==> src/rtl/perceptron_pkg.sv <==
// Shared types and constants for the accumulator dump sequencer.
// Holds the dump FSM state enum, the optional header byte and default sizing.
package perceptron_pkg;

  typedef enum logic [2:0] {
    IDLE,
    SETUP,
    SEND,
    WAIT_HI,
    WAIT_LO,
    DONE
  } dump_state_t;

  localparam logic [7:0] HDR_BYTE    = 8'hA5;
  localparam int         NBYTES_DEF  = 16;
  localparam int         BUSY_TO_DEF = 15;

endpackage

==> src/rtl/acc_dump_seq_if.sv <==
// Bundle between the dump sequencer, the ctrl block, the accumulator mux and the uart.
// master = surrounding system, slave = the sequencer.
interface acc_dump_seq_if;
  logic       start;
  logic       busy_tx;
  logic [7:0] mux_data;
  logic [3:0] sel;
  logic [7:0] data_tx;
  logic       transmit;
  logic       hold;
  logic       done;
  logic       err;

  modport master (
    output start, busy_tx, mux_data,
    input  sel, data_tx, transmit, hold, done, err
  );

  modport slave (
    input  start, busy_tx, mux_data,
    output sel, data_tx, transmit, hold, done, err
  );
endinterface

==> src/rtl/dump_timer.sv <==
// Busy-rise watchdog: loaded with BUSY_TO while a byte is sent, counts down while
// waiting for busy_tx to rise, and flags expiry on the last waiting cycle.
module dump_timer
  import perceptron_pkg::*;
#(
  parameter int BUSY_TO = BUSY_TO_DEF
) (
  input  logic clk,
  input  logic nRst,
  input  logic load,
  input  logic run,
  output logic expire
);

  localparam int W = $clog2(BUSY_TO + 1);

  logic [W-1:0] count;

  // NOTE: sequential state uses non-blocking assignments so every register sees pre-edge values.
  always_ff @(posedge clk or negedge nRst) begin
    if (!nRst) begin
      count <= '0;
    end else if (load) begin
      count <= W'(BUSY_TO);
    end else if (run && count != '0) begin
      count <= count - W'(1);
    end
  end

  assign expire = run && (count == W'(1));

endmodule

==> src/rtl/acc_dump_seq.sv <==
// Streams NBYTES accumulator bytes to a uart, one transmit strobe per byte,
// holding the accumulator while dumping. `DUMP_HEADER_EN prepends header byte 8'hA5.
module acc_dump_seq
  import perceptron_pkg::*;
#(
  parameter int NBYTES    = NBYTES_DEF,
  parameter int MSB_FIRST = 0,
  parameter int BUSY_TO   = BUSY_TO_DEF
) (
  input logic           clk,
  input logic           nRst,
  acc_dump_seq_if.slave bus
);

  localparam logic [3:0] FIRST = (MSB_FIRST != 0) ? 4'(NBYTES - 1) : 4'd0;
  localparam logic [3:0] LAST  = (MSB_FIRST != 0) ? 4'd0 : 4'(NBYTES - 1);

  dump_state_t state;
  logic [3:0]  sel_q;
  logic [7:0]  data_q;
  logic        transmit_q, hold_q, done_q, err_q;
  logic [7:0]  tx_byte;
  logic        timer_load, timer_run, expire, advance;

`ifdef DUMP_HEADER_EN
  logic hdr_pend;
  assign tx_byte = hdr_pend ? HDR_BYTE : bus.mux_data;
`else
  assign tx_byte = bus.mux_data;
`endif

  assign timer_load = (state == SEND);
  assign timer_run  = (state == WAIT_HI);

  dump_timer #(.BUSY_TO(BUSY_TO)) u_timer (
    .clk    (clk),
    .nRst   (nRst),
    .load   (timer_load),
    .run    (timer_run),
    .expire (expire)
  );

  // A timed-out byte is treated as sent, so both exits share the advance step.
  assign advance = ((state == WAIT_LO) && !bus.busy_tx) ||
                   ((state == WAIT_HI) && !bus.busy_tx && expire);

  always_ff @(posedge clk or negedge nRst) begin
    if (!nRst) begin
      state      <= IDLE;
      sel_q      <= '0;
      data_q     <= '0;
      transmit_q <= 1'b0;
      hold_q     <= 1'b0;
      done_q     <= 1'b0;
      err_q      <= 1'b0;
`ifdef DUMP_HEADER_EN
      hdr_pend   <= 1'b0;
`endif
    end else begin
      transmit_q <= 1'b0;
      done_q     <= 1'b0;
      unique case (state)
        IDLE: begin
          if (bus.start && !bus.busy_tx) begin
            state  <= SETUP;
            sel_q  <= FIRST;
            err_q  <= 1'b0;
            hold_q <= 1'b1;
`ifdef DUMP_HEADER_EN
            hdr_pend <= 1'b1;
`endif
          end
        end
        SETUP: begin
          // mux_data has had a full cycle to settle on sel_q; capture it with the strobe.
          if (!bus.busy_tx) begin
            state      <= SEND;
            transmit_q <= 1'b1;
            data_q     <= tx_byte;
          end
        end
        SEND:    state <= WAIT_HI;
        WAIT_HI: begin
          if (bus.busy_tx) state <= WAIT_LO;
          else if (expire) err_q <= 1'b1;
        end
        WAIT_LO: ;
        DONE: begin
          state  <= IDLE;
          hold_q <= 1'b0;
        end
        default: state <= IDLE;
      endcase

      if (advance) begin
`ifdef DUMP_HEADER_EN
        if (hdr_pend) begin
          hdr_pend <= 1'b0;
          state    <= SETUP;
        end else
`endif
        if (sel_q == LAST) begin
          state  <= DONE;
          done_q <= 1'b1;
        end else begin
          state <= SETUP;
          sel_q <= (MSB_FIRST != 0) ? sel_q - 4'd1 : sel_q + 4'd1;
        end
      end
    end
  end

  assign bus.sel      = sel_q;
  assign bus.data_tx  = data_q;
  assign bus.transmit = transmit_q;
  assign bus.hold     = hold_q;
  assign bus.done     = done_q;
  assign bus.err      = err_q;

endmodule

==> src/flat_wrapper.sv <==
// flat-port wrapper written by rule: the top's interface ports become plain ports
module acc_dump_seq_flat import perceptron_pkg::*;
#(
  parameter int NBYTES    = NBYTES_DEF,
  parameter int MSB_FIRST = 0,
  parameter int BUSY_TO   = BUSY_TO_DEF
)
  (clk, nRst, bus_start, bus_busy_tx, bus_mux_data, bus_sel, bus_data_tx, bus_transmit, bus_hold, bus_done, bus_err);
  acc_dump_seq_if bus_i ();
  input logic clk;
  input logic nRst;
  input wire logic [$bits(bus_i.start)-1:0] bus_start;
  input wire logic [$bits(bus_i.busy_tx)-1:0] bus_busy_tx;
  input wire logic [$bits(bus_i.mux_data)-1:0] bus_mux_data;
  output wire logic [$bits(bus_i.sel)-1:0] bus_sel;
  output wire logic [$bits(bus_i.data_tx)-1:0] bus_data_tx;
  output wire logic [$bits(bus_i.transmit)-1:0] bus_transmit;
  output wire logic [$bits(bus_i.hold)-1:0] bus_hold;
  output wire logic [$bits(bus_i.done)-1:0] bus_done;
  output wire logic [$bits(bus_i.err)-1:0] bus_err;
  assign bus_i.start = bus_start;
  assign bus_i.busy_tx = bus_busy_tx;
  assign bus_i.mux_data = bus_mux_data;
  assign bus_sel = bus_i.sel;
  assign bus_data_tx = bus_i.data_tx;
  assign bus_transmit = bus_i.transmit;
  assign bus_hold = bus_i.hold;
  assign bus_done = bus_i.done;
  assign bus_err = bus_i.err;
  acc_dump_seq #(.NBYTES(NBYTES), .MSB_FIRST(MSB_FIRST), .BUSY_TO(BUSY_TO)) u_core (.clk(clk), .nRst(nRst), .bus(bus_i));
endmodule
==> config.mk <==
export PLATFORM = ihp-sg13g2
export DESIGN_NAME = acc_dump_seq_flat
export DESIGN_NICKNAME = d
export VERILOG_FILES = /design/src/rtl/perceptron_pkg.sv /design/src/rtl/acc_dump_seq_if.sv /design/src/rtl/dump_timer.sv /design/src/rtl/acc_dump_seq.sv /design/src/flat_wrapper.sv
export SDC_FILE = /design/constraint.sdc
export NUM_CORES = 1
export LEC_CHECK = 0
export BUFFER_PORTS_ARGS = -buffer_cell sg13g2_buf_2
export CORE_MARGIN = 25
export CORE_UTILIZATION = 40
export CTS_CLUSTER_SIZE = 8
export DETAILED_ROUTE_END_ITERATION = 7
export GPL_TIMING_DRIVEN = 0
export HOLD_SLACK_MARGIN = 0.02
export PLACE_DENSITY = 0.71
export SYNTH_ARGS = -nofsm -noshare
export SYNTH_HDL_FRONTEND = slang
export SYNTH_SLANG_ARGS = --single-unit
==> constraint.sdc <==
create_clock -name clk -period 0.9 [get_ports clk]
set_input_delay 0.045 -clock clk [delete_from_list [all_inputs] [get_ports clk]]
set_output_delay 0.045 -clock clk [all_outputs]
set_load 0.01 [all_outputs]
==> results of run 1 <==
## routing by layer
| metal | vias up | track usage, % | wire (microns) |
|---|---|---|---|
| Metal1 | 528 | - | - |
| Metal2 | 447 | 10.5 | 2610 |
| Metal3 | 13 | 5.71 | 1690 |
| Metal4 | 0 | 0.0965 | 60 |
| Metal5 | - | 0 | 0 |
## Yosys cell counts, drive strengths merged (3+ instances only)
master,count
inv,4
nand3b,5
and2,5
nand2,10
a21o,4
a22oi,3
o21ai,13
nor2,3
nor3,3
mux2,8
dfrbpq,23
buf,7
nand2b,5
a21oi,4
## cell type report
type,count,area share [%]
Clock inverter,1,0.196
Sequential cell,23,40.8
Multi-Input combinational cell,79,31.8
Inverter,4,0.784
Timing Repair Buffer,49,19.7
Buffer,7,4.05
Clock buffer,5,2.61
## worst max-delay path, stage by stage (launching register included)
cell and delay, ns:
dfrbpq_2 0.20, buf_8 0.07, buf_16 0.06, nand3b_1 0.13
or4_1 0.22, buf_8 0.10, a21o_1 0.11, a21o_1 0.11
## kinds of logic (layout without fill, tap and decap cells)
kind of cell / count (synthesis) / after routing / share of synthesized area, %
AO/OA/AOI/OAI: 24 / 24 / 11.3
XOR/XNOR: 2 / 2 / 1.39
buffers and inverters: 11 / 66 / 5.80
flip-flops: 23 / 23 / 53.8
multiplexers: 8 / 8 / 6.93
AND/OR/NAND/NOR: 45 / 45 / 20.8
## flip-flops by register name, indices dropped and copies added (netlist names)
name / cells
u_core.u_timer.count: 4
u_core.bus.done: 1
u_core.bus.hold: 1
u_core.bus.data_tx: 8
u_core.bus.sel: 4
u_core.bus.transmit: 1
u_core.state: 3
u_core.bus.err: 1
## layout by cell type (no fill, tap or decap), types with 2 or more instances in the layout
| cell | Yosys | layout |
|---|---|---|
| buf_1 | 2 | 15 |
| a21o_1 | 4 | 4 |
| o21ai_1 | 13 | 13 |
| nand3_1 | 2 | 2 |
| a22oi_1 | 3 | 3 |
| xor2_1 | 2 | 2 |
| and2_1 | 5 | 5 |
| nand3b_1 | 5 | 5 |
| nor3_1 | 3 | 3 |
| dfrbpq_2 | 0 | 4 |
| inv_1 | 4 | 5 |
| nor2_1 | 3 | 2 |
| buf_4 | 2 | 6 |
| mux2_1 | 8 | 8 |
| a21oi_1 | 4 | 4 |
| nand2_1 | 10 | 10 |
| buf_16 | 0 | 2 |
| nor4_2 | 0 | 2 |
| nand2b_1 | 5 | 4 |
| buf_8 | 2 | 7 |
| buf_2 | 1 | 31 |
| and4_1 | 2 | 2 |
| or2_1 | 2 | 2 |
| dfrbpq_1 | 23 | 19 |
| or4_1 | 2 | 2 |
| or3_1 | 2 | 2 |
## path summary, 6_finish.rpt
check	startpoint	to	slack [ns]	cells past startpoint
hold / removal	bus_mux_data[5]	u_core.bus.data_tx[5]$_DFFE_PN0P_	0.05	2
max in group asynchronous	nRst	u_core.bus.sel[2]$_DFF_PN0_	0.46	3
min in group asynchronous	nRst	u_core.u_timer.count[3]$_DFFE_PN0P_	0.13	2
setup reg to reg	u_core.state[1]$_DFFE_PN0P_	u_core.bus.sel[2]$_DFF_PN0_	-0.22	7
setup / recovery	u_core.state[1]$_DFFE_PN0P_	u_core.bus.sel[2]$_DFF_PN0_	-0.22	7
hold reg to reg	u_core.bus.hold$_DFFE_PN0P_	u_core.bus.hold$_DFFE_PN0P_	0.30	2
## repair_timing
action	CTS	global route
resized for setup	25	7
endpoints found under the setup margin	20	19
pin swaps	5	2
setup buffers	7	7
## through the flow
stage                     instances  cell area (sq um)  setup WS, ns
final                           168               2780        -0.219
after global routing            168               2780        -0.257
after CTS                       162               2710        -0.181
after detailed placement        149               2410        -0.337
after global placement          140               2340        -0.115
after floorplan                 113               2100       -0.0721
## power groups by stage
stage               Clock [mW]  Sequential, mW  Combinational (mW)
floorplan                    0            2.10               0.576
global placement             0            2.06               0.951
detailed placement           0            2.08                1.01
CTS                      0.433            2.07                1.28
global route             0.476            2.11                1.48
finish                   0.422            2.08                1.37
==> flow_summary_export.csv, run 1 <==
group,metric,value,unit
run_status,status,"finished with violations",
run_status,violations,"negative setup slack",
power,p_seq_share,53.7,%
placed_design,place_congestion,0.484,
die,chipWidth,122,microns
die,core-area,4870,sq um
logic_synthesis,syn_area,2100,sq um
die,initial_core_util,43.1,%
power,p_total,3.87,mW
routing,drt_iter0_drc,37,
placed_design,dpl.hpwl,3.11,mm
timing,period_minus_slack,1.12,ns
timing,worst_slack,-0.219,ns
timing,drv_fanout,0,
power,power_density,1390,nW/um^2
setup_path,cp_max_fo,8,
final_layout,drive_gt1_share,32.7,%
final_layout,area_delta_synth_final,32.5,%
setup_path,cp-end-kind,"register",
cts,clkSinkCount,23,
cts,cts-root-buf,"buf_4",
setup_path,arrival,1.19,ns
cts,cts_made_buffers,5,
timing,slew_headroom,90.5,%
power,p_int,2.92,mW
global_route,globalRouteOverflowTotal,0,
power,clkPwrFrac,10.9,%
routing,drtAntennaViolNets,0,
cts,cts_tree,"built",
timing,fin_skew,0.00839,ns
timing,hold-worst-slack,0.0491,ns
die,well_tap_count,0,
cts,clk_latency,0.19,ns
timing,tightest_slew,0.238,ns
timing,setup_violations,18,
cts,clk_path_buf_depth,2,
routing,wirelength,4.37,mm
hold_path,min-delay-path-class,"primary input to register",
flow_run,drv_cap,0,
global_route,grt_pass1_vias,1008,
final_layout,regArea,1130,sq um
global_route,grt_use_total,3.93,%
power,switching_share,24.6,%
timing,finalCritPeriodShare,124,%
timing,rsz0062_at_grt,"yes",
logic_synthesis,synth-seq-area-share,53.8,%
logic_synthesis,syn_avg_cell_area,18.5,sq um
final_layout,fill_cells,261,
timing,finalSetupTns,-1.61,ns
global_route,grt_pass1_wl,6.31,mm
power,p_leak,151,nW
setup_path,cp-start-kind,"register",
logic_synthesis,syn-num-nets,125,
logic_synthesis,yosysTopAreaCell,"dfrbpq_1",
final_layout,diodes,0,
global_route,grt_max_degree,9,
power,p_comb_share,35.4,%
timing,finalMaxSlewViolations,0,
logic_synthesis,yosys-top-cells-area,"dfrbpq_1, mux2_1, o21ai_1",
die,dieArea,15000,sq um
cts,hold_buffers,0,
setup_path,critical_path_class,"register to register",
logic_synthesis,synth.distinct_cells,25,
setup_path,cp.required,0.97,ns
routing,drc,0,
routing,first_pass_iters,4,
final_layout,multiInputGateArea,882,sq um
logic_synthesis,synthCells,113,
power,p_switching,0.950,mW
timing,hold_violations,0,
cts,cts_htree_levels,2,
power,vdd_drop_max,0.0125,V
final_layout,fin_util,57.0,%
die,io_pins,28,
routing,vias,988,
logic_synthesis,ys.flop_type,"dfrbpq_1",
logic_synthesis,synth_top_area_share,53.8,%
logic_synthesis,ys_ff_latch,23,
placed_design,place.port_buffers,27,
cts,clk_pin_slew,0.04,ns
die,die_h,122,microns
final_layout,num-nets-final,181,
logic_synthesis,yosys_warnings,1,
timing,fmax,894,MHz
routing,drt-wirelength-per-cell,26.0,microns
global_route,antenna_found_initial,0,
routing,vias_per_cell,5.88,
die,placementRows,18,
Note: power is estimated with default switching activity, not from simulation.
==> inputs of run 2 (changes only) <==
--- a/config.mk
+++ b/config.mk
@@ -6,6 +6,7 @@
 export NUM_CORES = 1
 export LEC_CHECK = 0
 export BUFFER_PORTS_ARGS = -buffer_cell sg13g2_buf_2
+export CAP_MARGIN = 15
 export CORE_MARGIN = 25
 export CORE_UTILIZATION = 40
 export CTS_CLUSTER_SIZE = 8
@@ -16,3 +17,4 @@
 export SYNTH_ARGS = -nofsm -noshare
 export SYNTH_HDL_FRONTEND = slang
 export SYNTH_SLANG_ARGS = --single-unit
+export TNS_END_PERCENT = 30
==> run 2 against run 1 <==
Against the previous run: count of clock-buffer cells in the layout stayed put; die area stayed put; the run still ends with negative setup slack unresolved; sequential power hardly changed; critical path type unchanged; non-clock buffer count is 3 lower; critical path depth is 2 lower; setup slack better by 0.031 ns; via count is 3.7% lower; global-route usage is 0.12 points lower; cell count is 1.8% lower; first-iteration DRC count is 27% lower; core utilization is 2.4 points lower; largest power group unchanged.
==> flow_summary_export.csv, run 2 (same netlist as run 1, synthesis figures left out) <==
group,metric,value,unit
timing,hold_violations,0,
cts,cts_htree_levels,2,
timing,drv_fanout,0,
setup_path,cp_top_family,"simple AND/OR/NAND/NOR gates",
power,p_total,3.72,mW
timing,finalMaxSlewViolations,0,
timing,slew_headroom,90.2,%
routing,first_pass_iters,4,
die,core-area,4870,sq um
routing,drtAntennaViolNets,0,
die,placementRows,18,
setup_path,cp_num_buf_inv,1,
die,dieArea,15000,sq um
run_status,violations,"negative setup slack",
flow_run,drv_cap,0,
timing,finalSetupTns,-1.15,ns
routing,drt-wirelength-per-cell,24.8,microns
placed_design,place.port_buffers,27,
die,initial_core_util,43.1,%
setup_path,critical_path_class,"register to register",
cts,clk_path_buf_depth,2,
power,p_leak,155,nW
cts,cts_tree,"built",
power,power_density,1400,nW/um^2
final_layout,layout.cells.most_common,"buf_2",
cts,clk_latency,0.19,ns
setup_path,cp-start-kind,"register",
timing,finalCritPeriodShare,121,%
setup_path,cp_common_cell,"a21o_1",
global_route,grt_pass1_wl,6.08,mm
hold_path,min-delay-path-class,"primary input to register",
final_layout,num-nets-final,178,
final_layout,area_delta_synth_final,26.9,%
die,well_tap_count,0,
global_route,antenna_found_initial,0,
placed_design,place_congestion,0.484,
run_status,status,"finished with violations",
setup_path,crit_chain,"or3_1 > or4_1 > buf_8 > a21o_1 > a21o_1",
global_route,grt_pass1_vias,981,
die,io_pins,28,
final_layout,layout_common_cells,"buf_2, dfrbpq_1, buf_1",
global_route,grt_max_degree,9,
final_layout,instances_no_fill,165,
timing,hold-worst-slack,0.0499,ns
cts,clk_pin_slew,0.04,ns
setup_path,cp_max_fo,8,
global_route,globalRouteOverflowTotal,0,
setup_path,worst_path_max_delay_cell,"or4_1",
timing,fmax,919,MHz
placed_design,dpl.hpwl,3.11,mm
routing,drc,0,
setup_path,crit_path_max_incr_delay,0.23,ns
timing,setup_violations,15,
final_layout,diodes,0,
setup_path,cp-end-kind,"register",
final_layout,drive_gt1_share,29.7,%
routing,vias_per_cell,5.76,
timing,rsz0062_at_grt,"yes",
timing,fin_skew,0.00815,ns
cts,cts-root-buf,"buf_4",
placed_design,placed_cells,149,
die,die_h,122,microns
routing,vias,951,
timing,worst_slack,-0.188,ns
global_route,grt_use_total,3.81,%
setup_path,cp.required,0.97,ns
cts,clkSinkCount,23,
cts,cts_made_buffers,5,
timing,tightest_slew,0.245,ns
final_layout,largest_reg_flops,8,
timing,period_minus_slack,1.09,ns
setup_path,arrival,1.16,ns
routing,drt_iter0_drc,27,
die,chipWidth,122,microns
routing,wirelength,4.10,mm
power,vdd_drop_max,0.0113,V
==> run 2: changes by cell type in the layout (fill, tap and decap cells not counted) <==
cell / delta
dfrbpq_2: -1
buf_8: -2
dfrbpq_1: +1
nor4_2: -2
nor4_1: +2
buf_16: -1
==> run 2: metrics by stage <==
stage / utilization, % / worst slack [ns] / cell area, sq um
floorplan: - / -0.0721 / 2100
global placement: 48.1 / -0.115 / 2340
detailed placement: 49.4 / -0.337 / 2410
CTS: 54.1 / -0.182 / 2630
global route: 54.7 / -0.217 / 2660
finish: 54.7 / -0.188 / 2660
==> run 2: worst paths after layout <==
| check | startpoint | end | slack (ns) | cells after the start |
|---|---|---|---|---|
| max reg2reg | u_core.u_timer.count[1]$_DFFE_PN0P_ | u_core.bus.sel[2]$_DFF_PN0_ | -0.19 | 5 |
| max in group asynchronous | nRst | u_core.bus.sel[3]$_DFF_PN0_ | 0.45 | 3 |
| min reg2reg | u_core.bus.hold$_DFFE_PN0P_ | u_core.bus.hold$_DFFE_PN0P_ | 0.30 | 2 |
| min | bus_mux_data[5] | u_core.bus.data_tx[5]$_DFFE_PN0P_ | 0.05 | 2 |
| min in group asynchronous | nRst | u_core.u_timer.count[3]$_DFFE_PN0P_ | 0.14 | 2 |
| max | u_core.u_timer.count[1]$_DFFE_PN0P_ | u_core.bus.sel[2]$_DFF_PN0_ | -0.19 | 5 |
==> run 2: final cells by class <==
class	count	area, sq um
Buffer	7	112
Clock buffer	5	72.6
Sequential cell	23	1130
Clock inverter	1	5.44
Inverter	4	21.8
Fill cell	273	2210
Timing Repair Buffer	46	455
Multi-Input combinational cell	79	860
==> run 2: timing repair <==
item,in CTS,in global routing
pin swaps,3,1
gates resized for setup,20,3
setup buffers,5,6
endpoints found under the hold margin,0,0
gates cloned,0,0
setup endpoints to repair,20,19
hold buffers,0,0
==> run 2: power breakdown <==
part	total, mW	switching (mW)	internal (mW)
clock	0.419	0.211	0.208
combinational	1.23	0.506	0.724
sequential	2.07	0.176	1.89
==> run 2: metal layers <==
metal	global-route usage, %	vias to the layer above	wire [microns]
Metal4	0.0965	0	49
Metal5	0	-	0
Metal3	5.42	8	1590
Metal1	-	522	-
Metal2	10.4	421	2450
